`src/rtl/data_output.sv`:
```
`default_nettype none
// ============================================================================
// Module      : data_output
// Description : 64-entry word FIFO feeding an LSB-first serial shifter with
//               refill interrupt.
// Revision    : 1.0
// ============================================================================
module data_output #(
    parameter int WIDTH     = 24,
    parameter int DEPTH     = 64,
    parameter int THRESHOLD = 32
) (
    input  logic             clk,
    input  logic             reset,
    input  logic             enable,
    input  logic             bit_tick,
    input  logic             load,
    input  logic [WIDTH-1:0] data,
    output logic             serial,
    output logic             frame,
    output logic             rpi_interrupt,
    output logic [6:0]       level,
    output logic             full,
    output logic             overflow,
    output logic             underrun
);

    localparam int              c_AW         = $clog2(DEPTH);
    localparam int              c_BW         = $clog2(WIDTH);
    localparam logic [c_BW-1:0] c_LAST_BIT   = c_BW'(WIDTH - 1);
    localparam logic [6:0]      c_DEPTH_CNT  = 7'(DEPTH);
    localparam logic [6:0]      c_THRESH_CNT = 7'(THRESHOLD);

    localparam logic [0:0] c_ST_IDLE  = 1'b0;
    localparam logic [0:0] c_ST_SHIFT = 1'b1;

    logic [WIDTH-1:0] r_mem [DEPTH];
    logic [c_AW-1:0]  r_wr_ptr;
    logic [c_AW-1:0]  r_rd_ptr;
    logic [6:0]       r_count;
    logic [0:0]       r_state;
    logic [c_BW-1:0]  r_bit_cnt;
    logic [WIDTH-1:0] r_shreg;
    logic             r_serial;
    logic             r_frame;
    logic             r_irq;
    logic             r_full;
    logic             r_overflow;
    logic             r_underrun;

    logic [0:0]       w_state_nxt;
    logic             w_pop;
    logic             w_underrun_set;
    logic             w_write;
    logic             w_has_data;
    logic [WIDTH-1:0] w_head;
    logic             w_serial_nxt;
    logic             w_frame_nxt;
    logic [c_BW-1:0]  w_bit_cnt_nxt;
    logic [WIDTH-1:0] w_shreg_nxt;
    logic [6:0]       w_count_nxt;

    // Pop decisions use the pre-edge count, so a same-cycle write is never read.
    assign w_write    = load && !r_full;
    assign w_has_data = (r_count != 7'd0);
    assign w_head     = r_mem[r_rd_ptr];

    // State register
    always_ff @(posedge clk) begin
        if (reset) begin
            r_state <= c_ST_IDLE;
        end else begin
            r_state <= w_state_nxt;
        end
    end

    // Next-state logic
    always_comb begin
        w_state_nxt    = r_state;
        w_pop          = 1'b0;
        w_underrun_set = 1'b0;
        if (!enable) begin
            w_state_nxt = c_ST_IDLE;
        end else if (bit_tick) begin
            case (r_state)
                c_ST_IDLE: begin
                    if (w_has_data) begin
                        w_pop       = 1'b1;
                        w_state_nxt = c_ST_SHIFT;
                    end
                end
                c_ST_SHIFT: begin
                    if (r_bit_cnt == c_LAST_BIT) begin
                        if (w_has_data) begin
                            w_pop = 1'b1;
                        end else begin
                            w_underrun_set = 1'b1;
                            w_state_nxt    = c_ST_IDLE;
                        end
                    end
                end
                default: w_state_nxt = c_ST_IDLE;
            endcase
        end
    end

    // Output / datapath logic
    always_comb begin
        w_serial_nxt  = r_serial;
        w_frame_nxt   = r_frame;
        w_bit_cnt_nxt = r_bit_cnt;
        w_shreg_nxt   = r_shreg;
        if (!enable) begin
            w_serial_nxt = 1'b0;
            w_frame_nxt  = 1'b0;
        end else if (bit_tick) begin
            if (w_pop) begin
                w_shreg_nxt   = w_head;
                w_serial_nxt  = w_head[0];
                w_frame_nxt   = 1'b1;
                w_bit_cnt_nxt = '0;
            end else if (r_state == c_ST_SHIFT && !w_underrun_set) begin
                // Shift right so the next bit to send is always at index 1.
                w_shreg_nxt   = r_shreg >> 1;
                w_serial_nxt  = r_shreg[1];
                w_frame_nxt   = 1'b0;
                w_bit_cnt_nxt = r_bit_cnt + 1'b1;
            end else begin
                w_serial_nxt = 1'b0;
                w_frame_nxt  = 1'b0;
            end
        end
    end

    always_comb begin
        w_count_nxt = r_count;
        case ({w_write, w_pop})
            2'b10:   w_count_nxt = r_count + 7'd1;
            2'b01:   w_count_nxt = r_count - 7'd1;
            default: w_count_nxt = r_count;
        endcase
    end

    always_ff @(posedge clk) begin
        if (w_write) begin
            r_mem[r_wr_ptr] <= data;
        end
    end

    always_ff @(posedge clk) begin
        if (reset) begin
            r_wr_ptr   <= '0;
            r_rd_ptr   <= '0;
            r_count    <= '0;
            r_full     <= 1'b0;
            r_bit_cnt  <= '0;
            r_shreg    <= '0;
            r_serial   <= 1'b0;
            r_frame    <= 1'b0;
            r_irq      <= 1'b0;
            r_overflow <= 1'b0;
            r_underrun <= 1'b0;
        end else begin
            if (w_write) begin
                r_wr_ptr <= r_wr_ptr + 1'b1;
            end
            if (w_pop) begin
                r_rd_ptr <= r_rd_ptr + 1'b1;
            end
            r_count   <= w_count_nxt;
            r_full    <= (w_count_nxt == c_DEPTH_CNT);
            r_bit_cnt <= w_bit_cnt_nxt;
            r_shreg   <= w_shreg_nxt;
            r_serial  <= w_serial_nxt;
            r_frame   <= w_frame_nxt;
            r_irq     <= enable && (r_count < c_THRESH_CNT);
            if (load && r_full) begin
                r_overflow <= 1'b1;
            end
            if (w_underrun_set) begin
                r_underrun <= 1'b1;
            end
        end
    end

    assign serial        = r_serial;
    assign frame         = r_frame;
    assign rpi_interrupt = r_irq;
    assign level         = r_count;
    assign full          = r_full;
    assign overflow      = r_overflow;
    assign underrun      = r_underrun;

endmodule
`default_nettype wire

```
`config.mk`:
```
export PLATFORM = asap7
export DESIGN_NAME = data_output
export DESIGN_NICKNAME = d
export VERILOG_FILES = /design/src/rtl/data_output.sv
export SDC_FILE = /design/constraint.sdc
export NUM_CORES = 1
export LEC_CHECK = 0
export ABC_AREA = 0
export BUFFER_PORTS_ARGS = -buffer_cell BUFx2_ASAP7_75t_R
export CORE_ASPECT_RATIO = 2
export CORE_MARGIN = 1
export CORE_UTILIZATION = 25
export CORNER = TC
export CTS_BUF_LIST = BUFx4_ASAP7_75t_R
export CTS_CLUSTER_SIZE = 28
export DETAILED_ROUTE_END_ITERATION = 8
export HOLD_SLACK_MARGIN = 5.0
export PLACE_DENSITY = 0.49
export SYNTH_ARGS = -nofsm -noshare
export SYNTH_HDL_FRONTEND = slang
export SYNTH_SLANG_ARGS = --single-unit
```
`constraint.sdc`:
```
# times in ps, capacitances in fF
create_clock -name clk -period 430 [get_ports clk]
set_clock_uncertainty 15 [all_clocks]
set_input_delay 43 -clock clk [delete_from_list [all_inputs] [get_ports clk]]
set_output_delay 43 -clock clk [all_outputs]
set_load 5 [all_outputs]
```
`asap7_excerpts/config.mk`:
```
# From asap7/config.mk (excerpt)
# A value set with ?= is a default, which the design's own settings replace.
export DONT_USE_CELLS          = *x1p*_ASAP7* *xp*_ASAP7*
export DONT_USE_CELLS          += SDF* ICG*
export IO_PLACER_H             ?= M4
export IO_PLACER_V             ?= M5
export MIN_ROUTING_LAYER       ?= M2
export MIN_CLK_ROUTING_LAYER   ?= M4
export MAX_ROUTING_LAYER       ?= M7
```
`asap7_excerpts/tech.lef`:
```
# From asap7/lef/asap7_tech_1x_201209.lef (excerpt)
LAYER M2
  TYPE ROUTING ;
  DIRECTION HORIZONTAL ;
  WIDTH 0.018 ;
  PITCH 0.045 0.036 ;
END M2
LAYER M3
  TYPE ROUTING ;
  DIRECTION VERTICAL ;
  PITCH 0.036 ;
  WIDTH 0.018 ;
END M3
LAYER M4
  TYPE ROUTING ;
  DIRECTION HORIZONTAL ;
  PITCH 0.048 ;
  WIDTH 0.024 ;
END M4
LAYER M5
  TYPE ROUTING ;
  DIRECTION VERTICAL ;
  PITCH 0.048 ;
  WIDTH 0.024 ;
END M5
LAYER M6
  TYPE ROUTING ;
  DIRECTION HORIZONTAL ;
  PITCH 0.064 ;
  WIDTH 0.032 ;
END M6
LAYER M7
  TYPE ROUTING ;
  DIRECTION VERTICAL ;
  PITCH 0.064 ;
  WIDTH 0.032 ;
  TYPE ROUTING ;
  DIRECTION VERTICAL ;
END M7
# From asap7/lef/asap7sc7p5t_28_R_1x_220121a.lef (excerpt)
SITE asap7sc7p5t
  CLASS CORE ;
  SIZE 0.054 BY 0.270 ;
END asap7sc7p5t
```
`asap7_excerpts/setRC.tcl`:
```
# From asap7/setRC.tcl (excerpt)
# kohm/um and fF/um, for estimates until the routed wires are extracted.
set_layer_rc -layer M2 -resistance 4.62311E-02 -capacitance 1.84542E-01
set_layer_rc -layer M3 -resistance 3.63251E-02 -capacitance 1.53955E-01
set_layer_rc -layer M4 -resistance 2.03083E-02 -capacitance 1.89434E-01
set_layer_rc -layer M5 -resistance 1.93005E-02 -capacitance 1.71593E-01
set_layer_rc -layer M6 -resistance 1.18619E-02 -capacitance 1.76146E-01
set_layer_rc -layer M7 -resistance 1.25311E-02 -capacitance 1.47030E-01
set_wire_rc -signal -resistance 3.23151E-02 -capacitance 1.73323E-01
set_wire_rc -clock -resistance 5.13971E-02 -capacitance 1.44549E-01
```
`asap7_excerpts/cells.lib`:
```
/* An excerpt, not the whole library; the values are those that the flow read. Cells: for some kinds
   of gate, the type with the most instances after synthesis. Some cells of the worst setup path
   after layout are included. Some of that path's arcs have their delay table, in full. Units and
   nominal conditions, the same in each file, are given once. Everything else is left out. */
/* asap7/lib/NLDM/asap7sc7p5t_AO_RVT_TT_nldm_211120.lib.gz */
library (asap7sc7p5t_AO_RVT_TT_nldm_211120) {
  delay_model : table_lookup;
  capacitive_load_unit (1,ff);
  leakage_power_unit : "1pW";
  time_unit : "1ps";
  voltage_unit : "1V";
  input_threshold_pct_fall : 50;
  input_threshold_pct_rise : 50;
  nom_temperature : 25;
  nom_voltage : 0.7;
  output_threshold_pct_fall : 50;
  output_threshold_pct_rise : 50;
  slew_lower_threshold_pct_fall : 10;
  slew_lower_threshold_pct_rise : 10;
  slew_upper_threshold_pct_fall : 90;
  slew_upper_threshold_pct_rise : 90;
  operating_conditions (PVT_0P7V_25C) {
    process : 1;
    temperature : 25;
    voltage : 0.7;
  }
  cell (AO21x1_ASAP7_75t_R) {
    area : 0.08748;
    leakage_power () {
      value : 121.333;
    }
    pin (Y) {
      direction : output;
      function : "(A1 * A2) + (B)";
    }
    pin (A1) {
      direction : input;
      capacitance : 0.556025;
      rise_capacitance : 0.556025;
      fall_capacitance : 0.547479;
    }
    pin (A2) {
      direction : input;
      capacitance : 0.57002;
      rise_capacitance : 0.57002;
      fall_capacitance : 0.56961;
    }
    pin (B) {
      direction : input;
      capacitance : 0.570737;
      rise_capacitance : 0.56451;
      fall_capacitance : 0.570737;
    }
  }
}
/* asap7/lib/NLDM/asap7sc7p5t_INVBUF_RVT_TT_nldm_220122.lib.gz */
library (asap7sc7p5t_INVBUF_RVT_TT_nldm_211120) {
  lu_table_template (delay_template_7x7_x1) {
    variable_1 : input_net_transition;
    variable_2 : total_output_net_capacitance;
  }
  cell (BUFx10_ASAP7_75t_R) {
    area : 0.20412;
    pin (Y) {
      direction : output;
      function : "A";
      timing () {
        related_pin : "A";
        timing_sense : positive_unate;
        timing_type : combinational;
        cell_fall (delay_template_7x7_x1) {
          index_1 ("5, 10, 20, 40, 80, 160, 320");
          index_2 ("5.76, 11.52, 23.04, 46.08, 92.16, 184.32, 368.64");
          values ( \
            "21.6777, 24.6511, 29.5356, 38.0035, 53.8344, 84.8502, 146.617", \
            "23.5471, 26.4885, 31.3623, 39.8417, 55.6574, 86.6947, 148.462", \
            "27.1776, 30.1376, 35.0221, 43.5095, 59.3371, 90.3602, 152.135", \
            "34.1834, 37.1681, 42.0433, 50.4936, 66.3514, 97.2964, 159.043", \
            "44.8089, 48.0645, 53.2207, 61.8474, 77.7196, 108.656, 170.195", \
            "59.4761, 63.0703, 68.6556, 77.7016, 93.6286, 124.613, 186.242", \
            "79.2877, 83.3689, 89.6327, 99.3516, 115.726, 146.59, 208.137" \
          );
        }
      }
    }
    pin (A) {
      direction : input;
      capacitance : 1.20694;
      rise_capacitance : 1.20694;
      fall_capacitance : 1.20673;
    }
  }
  cell (BUFx2_ASAP7_75t_R) {
    area : 0.0729;
    leakage_power () {
      value : 136.426;
    }
    pin (Y) {
      direction : output;
      function : "A";
    }
    pin (A) {
      direction : input;
      capacitance : 0.534279;
      rise_capacitance : 0.534279;
      fall_capacitance : 0.53423;
    }
  }
}
/* asap7/lib/NLDM/asap7sc7p5t_OA_RVT_TT_nldm_211120.lib.gz */
library (asap7sc7p5t_OA_RVT_TT_nldm_211120) {
  lu_table_template (delay_template_7x7_x1) {
    variable_1 : input_net_transition;
    variable_2 : total_output_net_capacitance;
  }
  cell (OA211x2_ASAP7_75t_R) {
    area : 0.11664;
    pin (Y) {
      direction : output;
      function : "(A1 * B * C) + (A2 * B * C)";
      timing () {
        related_pin : "A2";
        timing_sense : positive_unate;
        timing_type : combinational;
        cell_fall (delay_template_7x7_x1) {
          index_1 ("5, 10, 20, 40, 80, 160, 320");
          index_2 ("1.44, 2.88, 5.76, 11.52, 23.04, 46.08, 92.16");
          values ( \
            "31.5578, 35.5282, 41.8861, 52.5695, 72.0952, 109.872, 184.95", \
            "32.887, 36.8456, 43.1907, 53.945, 73.4635, 111.245, 186.321", \
            "35.7935, 39.7477, 46.1009, 56.8596, 76.3913, 114.163, 189.254", \
            "42.454, 46.3592, 52.7151, 63.1819, 82.8913, 120.75, 195.743", \
            "53.2941, 57.3994, 63.9327, 74.7721, 94.315, 132.015, 206.982", \
            "68.507, 72.948, 79.8174, 90.9587, 110.754, 148.618, 223.711", \
            "90.3945, 95.163, 102.684, 114.278, 134.36, 172.45, 247.637" \
          );
        }
      }
    }
    pin (A1) {
      direction : input;
      capacitance : 0.488092;
      rise_capacitance : 0.483123;
      fall_capacitance : 0.488092;
    }
    pin (A2) {
      direction : input;
      capacitance : 0.516908;
      rise_capacitance : 0.516651;
      fall_capacitance : 0.516908;
    }
    pin (B) {
      direction : input;
      capacitance : 0.393812;
      rise_capacitance : 0.393812;
      fall_capacitance : 0.387549;
    }
    pin (C) {
      direction : input;
      capacitance : 0.404454;
      rise_capacitance : 0.404454;
      fall_capacitance : 0.395856;
    }
  }
}
/* asap7/lib/NLDM/asap7sc7p5t_SEQ_RVT_TT_nldm_220123.lib */
library (asap7sc7p5t_SEQ_RVT_TT_nldm_220123) {
  cell (DFFHQNx1_ASAP7_75t_R) {
    area : 0.2916;
    leakage_power () {
      value : 229.737;
    }
    pin (QN) {
      direction : output;
      function : "IQN";
    }
    pin (CLK) {
      direction : input;
      capacitance : 0.474736;
      rise_capacitance : 0.474467;
      fall_capacitance : 0.474736;
    }
    pin (D) {
      direction : input;
      capacitance : 0.558822;
      rise_capacitance : 0.558822;
      fall_capacitance : 0.555706;
    }
    ff (IQN,IQNN) {
      clocked_on : "CLK";
      next_state : "!D";
    }
  }
}
/* asap7/lib/NLDM/asap7sc7p5t_SIMPLE_RVT_TT_nldm_211120.lib.gz */
library (asap7sc7p5t_SIMPLE_RVT_TT_nldm_211120) {
  cell (NOR2x1_ASAP7_75t_R) {
    area : 0.08748;
    leakage_power () {
      value : 82.0628;
    }
    pin (Y) {
      direction : output;
      function : "(!A * !B)";
    }
    pin (A) {
      direction : input;
      capacitance : 1.00136;
      rise_capacitance : 0.963743;
      fall_capacitance : 1.00136;
    }
    pin (B) {
      direction : input;
      capacitance : 1.01718;
      rise_capacitance : 1.01718;
      fall_capacitance : 1.01471;
    }
  }
}
```
# Use of the excerpt's cells after synthesis
# synth_cells_by_type
lib_cell,n,area_um2
AO21x1,1765,154.402
DFFHQNx1,1596,465.394
NOR2x1,1568,137.169
BUFx2,763,55.623
OA211x2,589,68.701
types not in the excerpt (34),2126,180.734
all cells,8407,1062.022

# Cell delays on the worst setup path of the routed design
# Extracted parasitics: loads include the wires, and delays are computed at the effective capacitance, not at the whole load.
# layout_launch
kind,register -> register
launch_clock_arrival_ps,148.3
# layout_arcs
lib_cell,arc,edges,input_wire_delay_ps,in_slew_ps,output_load_fF,cell_delay_ps
DFFHQNx3,CLK->QN,rise->fall,0.0,18.3,6.84,85.0
BUFx6f,A->Y,fall->fall,0.6,43.2,9.55,31.6
BUFx10,A->Y,fall->fall,2.2,19.7,48.92,33.8
OA211x2,A2->Y,fall->fall,36.5,119.2,0.97,59.4
OR3x1,B->Y,fall->fall,0.1,15.7,0.71,29.9
AND3x1,C->Y,fall->fall,0.1,14.2,2.59,24.8
OR3x1,B->Y,fall->fall,0.9,23.1,4.14,45.0
AND3x2,C->Y,fall->fall,1.7,38.0,3.01,31.8
AO221x1,C->Y,fall->fall,1.0,15.7,0.71,31.9
# layout_capture
arrival_time_ps,564.6
required_time_ps,553.4
path_slack_ps,-11.2

==> results.sh <==
export IMPL_status="finished, violations left"
export IMPL_violations="setup timing"
export IMPL_crit_arrival_ps=565
export IMPL_syn_inst=8407
export IMPL_setup_ws_ps=-11.20
export IMPL_ant_nets=0
export IMPL_fp_row_count=341
export IMPL_ys_seq_area_frac=0.4382
export IMPL_reg2regPathDepth=8
export IMPL_wl_per_cell_um=3.306
export IMPL_io_buffers=41
export IMPL_crit_family="simple AND/OR/NAND/NOR gates"
export IMPL_rsz0062_at_grt="true"
export IMPL_slew_viol_final=0
export IMPL_multiInputGateArea_sq_um=513.8
export IMPL_die_h_um=94.17
export IMPL_syn_nets=8437
export IMPL_numCtsBuffers=288
export IMPL_grt_max_degree=81
export IMPL_relSlewSlack=0.2443
export IMPL_hold_viol_final=0
export IMPL_grt_total_usage=0.08007
export IMPL_cts_sinks=1596
export IMPL_wirelength_um=31650
export IMPL_vdd_drop_max_mv=2.596
export IMPL_yosysWarningCount=1
export IMPL_synth_ff_latch_count=1596
export IMPL_cpMostUsedCell="OR3x1"
export IMPL_drc=0
export IMPL_grt_pass1_vias=63910
export IMPL_async_reset_ff_frac=0
export IMPL_crit_end="r_shreg[1]"
export IMPL_final_layout_size_suffix_gt1_frac=0.2560
export IMPL_first_pass_iters=4
export IMPL_grt_first_pass_wirelength_um=43600
export IMPL_cts_root_buf="BUFx4"
export IMPL_fp_dieArea_sq_um=4529
export IMPL_dp_hpwl_um=20280
export IMPL_cp_required_ps=553
export IMPL_grt_ovfl_total=0
export IMPL_area_sequential_sq_um=465.5
export IMPL_core_sq_um=4236
export IMPL_maxCapViolations=0
export IMPL_worst_setup_path_type="flip-flop to flip-flop"
export IMPL_synthFlopType="DFFHQNx1"
export IMPL_path_clk_slew_ps=18
export IMPL_routabilityCongestion=0.5860
export IMPL_power_density_nw_per_um2=8385
export IMPL_fillers=18500
export IMPL_critPathMaxStageDelay_ps=85
export IMPL_clk_path_buf_depth=4
export IMPL_diodes=0
export IMPL_cp_depth=8
export IMPL_tightestPinTransition_ps=241.8
export IMPL_hold_path_depth=6
export IMPL_cts_htree_levels=5
export IMPL_nets=8604
export IMPL_die_w_um=48.09
export IMPL_period_share=1.026
export IMPL_r2r_end="r_shreg[1]"
export IMPL_ioPinCount=42
export IMPL_setup_viol=11
export IMPL_post_route_min_period_ps=441.2
export IMPL_synthDistinctLibCells=39
export IMPL_slowest_stage="DFFHQNx3"
export IMPL_viasPerCell=7.837
export IMPL_clk_latency_ps=150
export IMPL_fin_setup_tns_ps=-66.35
export IMPL_drt_initial_drc_count=1838
export IMPL_holdWs_ps=21.01
export IMPL_initial_core_util=0.2507
export IMPL_path_buf_inv=2
export IMPL_crit_chain="BUFx6f > BUFx10 > OA211x2 > OR3x1 > AND3x1 > OR3x1 > AND3x2 > AO221x1"
export IMPL_hp_class="input pin to flip-flop"
export IMPL_cp_end_kind="flip-flop"
export IMPL_synth_cell_area_sq_um=1062
export IMPL_via_count=75040
export IMPL_r2r_slack_ps=-11
export IMPL_max_freq_mhz=2267
export IMPL_synthToLayoutAreaGrowth_pct=7.818
export IMPL_critPathLaunchType="flip-flop"
export IMPL_crit_fanout=52
export IMPL_synth_area_per_cell_sq_um=0.1263
export IMPL_cts_tree="built"
export IMPL_p_leak_nw=1156
cell type report:
type,instances,area share
repair buffers,684,0.06392
flip-flops and latches,1596,0.4065
inverters,546,0.02143
multi-input cells,5458,0.4487
well taps,853,0.02172
clock inverters,36,0.001948
clock buffers,401,0.03574
worst register-to-register path: cells and delay by family, from the launching register on:
family,cells,stage delay (ps)
compound gates,2,129
buf+inv,2,68
flops,1,85
simple gates,4,134
placed cells by master (no fill, tap or decap), types with 5 or more instances in the layout:
master,n
OAI21x1,31
OA33x2,10
INVx1,542
OA221x2,10
AND3x1,53
NOR2x1,1567
BUFx4f,6
AO32x1,20
AND2x2,243
AO211x2,5
INVx2,28
AOI211x1,55
DFFHQNx1,1592
OA21x2,67
OR2x2,110
INVx3,8
AO33x2,30
AND4x1,20
OR5x1,9
OAI22x1,17
BUFx2,217
NAND2x1,544
OR3x1,146
BUFx3,253
XNOR2x2,10
AO21x2,5
BUFx10,9
BUFx6f,167
AO221x1,13
OA211x2,589
AOI21x1,26
BUFx4,404
AO21x1,1760
OR4x1,83
BUFx12f,23
OA22x2,10
synth_stat cells, types with 30 or more instances:
library cell | number | area (sq um)
AND2x2 | 247 | 21.61
AND3x1 | 55 | 4.811
AO21x1 | 1765 | 154.4
AO33x2 | 30 | 4.374
AOI211x1 | 55 | 9.623
BUFx2 | 763 | 55.62
BUFx3 | 40 | 3.499
DFFHQNx1 | 1596 | 465.4
INVx1 | 544 | 23.79
NAND2x1 | 546 | 47.76
NOR2x1 | 1568 | 137.2
OA211x2 | 589 | 68.70
OA21x2 | 67 | 6.838
OAI21x1 | 31 | 3.616
OR2x2 | 110 | 9.623
OR3x1 | 146 | 12.77
OR4x1 | 83 | 8.471
state kept, by name, summed over array words and instances, names as in the netlist, named ones only:
signal and cells:
level 7, r_rd_ptr 6, r_shreg 23, full 1, rpi_interrupt 1, r_bit_cnt 5
frame 1, underrun 1, r_wr_ptr 6, r_state 1, r_mem 1536, serial 1
overflow 1
layer usage:
metal  up-vias  track usage  routed length [um]
M6           0            0                   0
M3        3412       0.1663               15490
M5           0      0.01235                 664
M2       42780       0.1931               13240
M4         506      0.01607                2255
M7           -            0                   0
M1       28340            -                   -
report_power, final:
group          leakage (nW)  switching, W  internal (W)
registers               342      0.000128       0.00467
clock network          49.9       0.00164       0.00167
logic                   765      0.000743      0.000752
total                  1160       0.00251       0.00709
timing repair:
item | 4_1_cts | 5_1_grt
gates resized for setup | 15 | 51
gates cloned | 0 | 8
endpoints found under the setup margin | 14 | 21
setup buffers | 1 | 9
hold endpoints to repair | 1549 | 0
pin swaps | 5 | 20
hold buffers | 176 | 0
through the flow:
stage / worst slack (ps) / utilization / power (W) / cell area [sq um] / instances
floorplan: 2.048 / - / 0.006085 / 1062 / 8407
global placement: -8.790 / 0.2556 / 0.006367 / 1083 / 8943
detailed placement: -8.136 / 0.2556 / 0.006363 / 1083 / 8943
CTS: -3.708 / 0.2690 / 0.009599 / 1140 / 9557
global route: -12.39 / 0.2703 / 0.009883 / 1145 / 9574
finish: -11.20 / 0.2703 / 0.009602 / 1145 / 9574
kinds of logic after synthesis:
logic type,after synthesis,synth area share
simple gates,2790,0.2317
compound gates,2656,0.2496
flops,1596,0.4382
buf+inv,1353,0.07865
xor+xnor,11,0.001661
fa+ha+maj,1,0.0001922
how the worst min path moves through the flow:
stage / from / end / slack [ps]
floorplan: enable / rpi_interrupt / 30
global placement: r_shreg[22] / r_shreg[22] / 40
detailed placement: underrun / underrun / 40
CTS: data[14] / r_mem[27][14] / 5
global route: data[14] / r_mem[27][14] / 6
finish: data[14] / r_mem[26][14] / 21
Power figures use the tool's default switching activity.
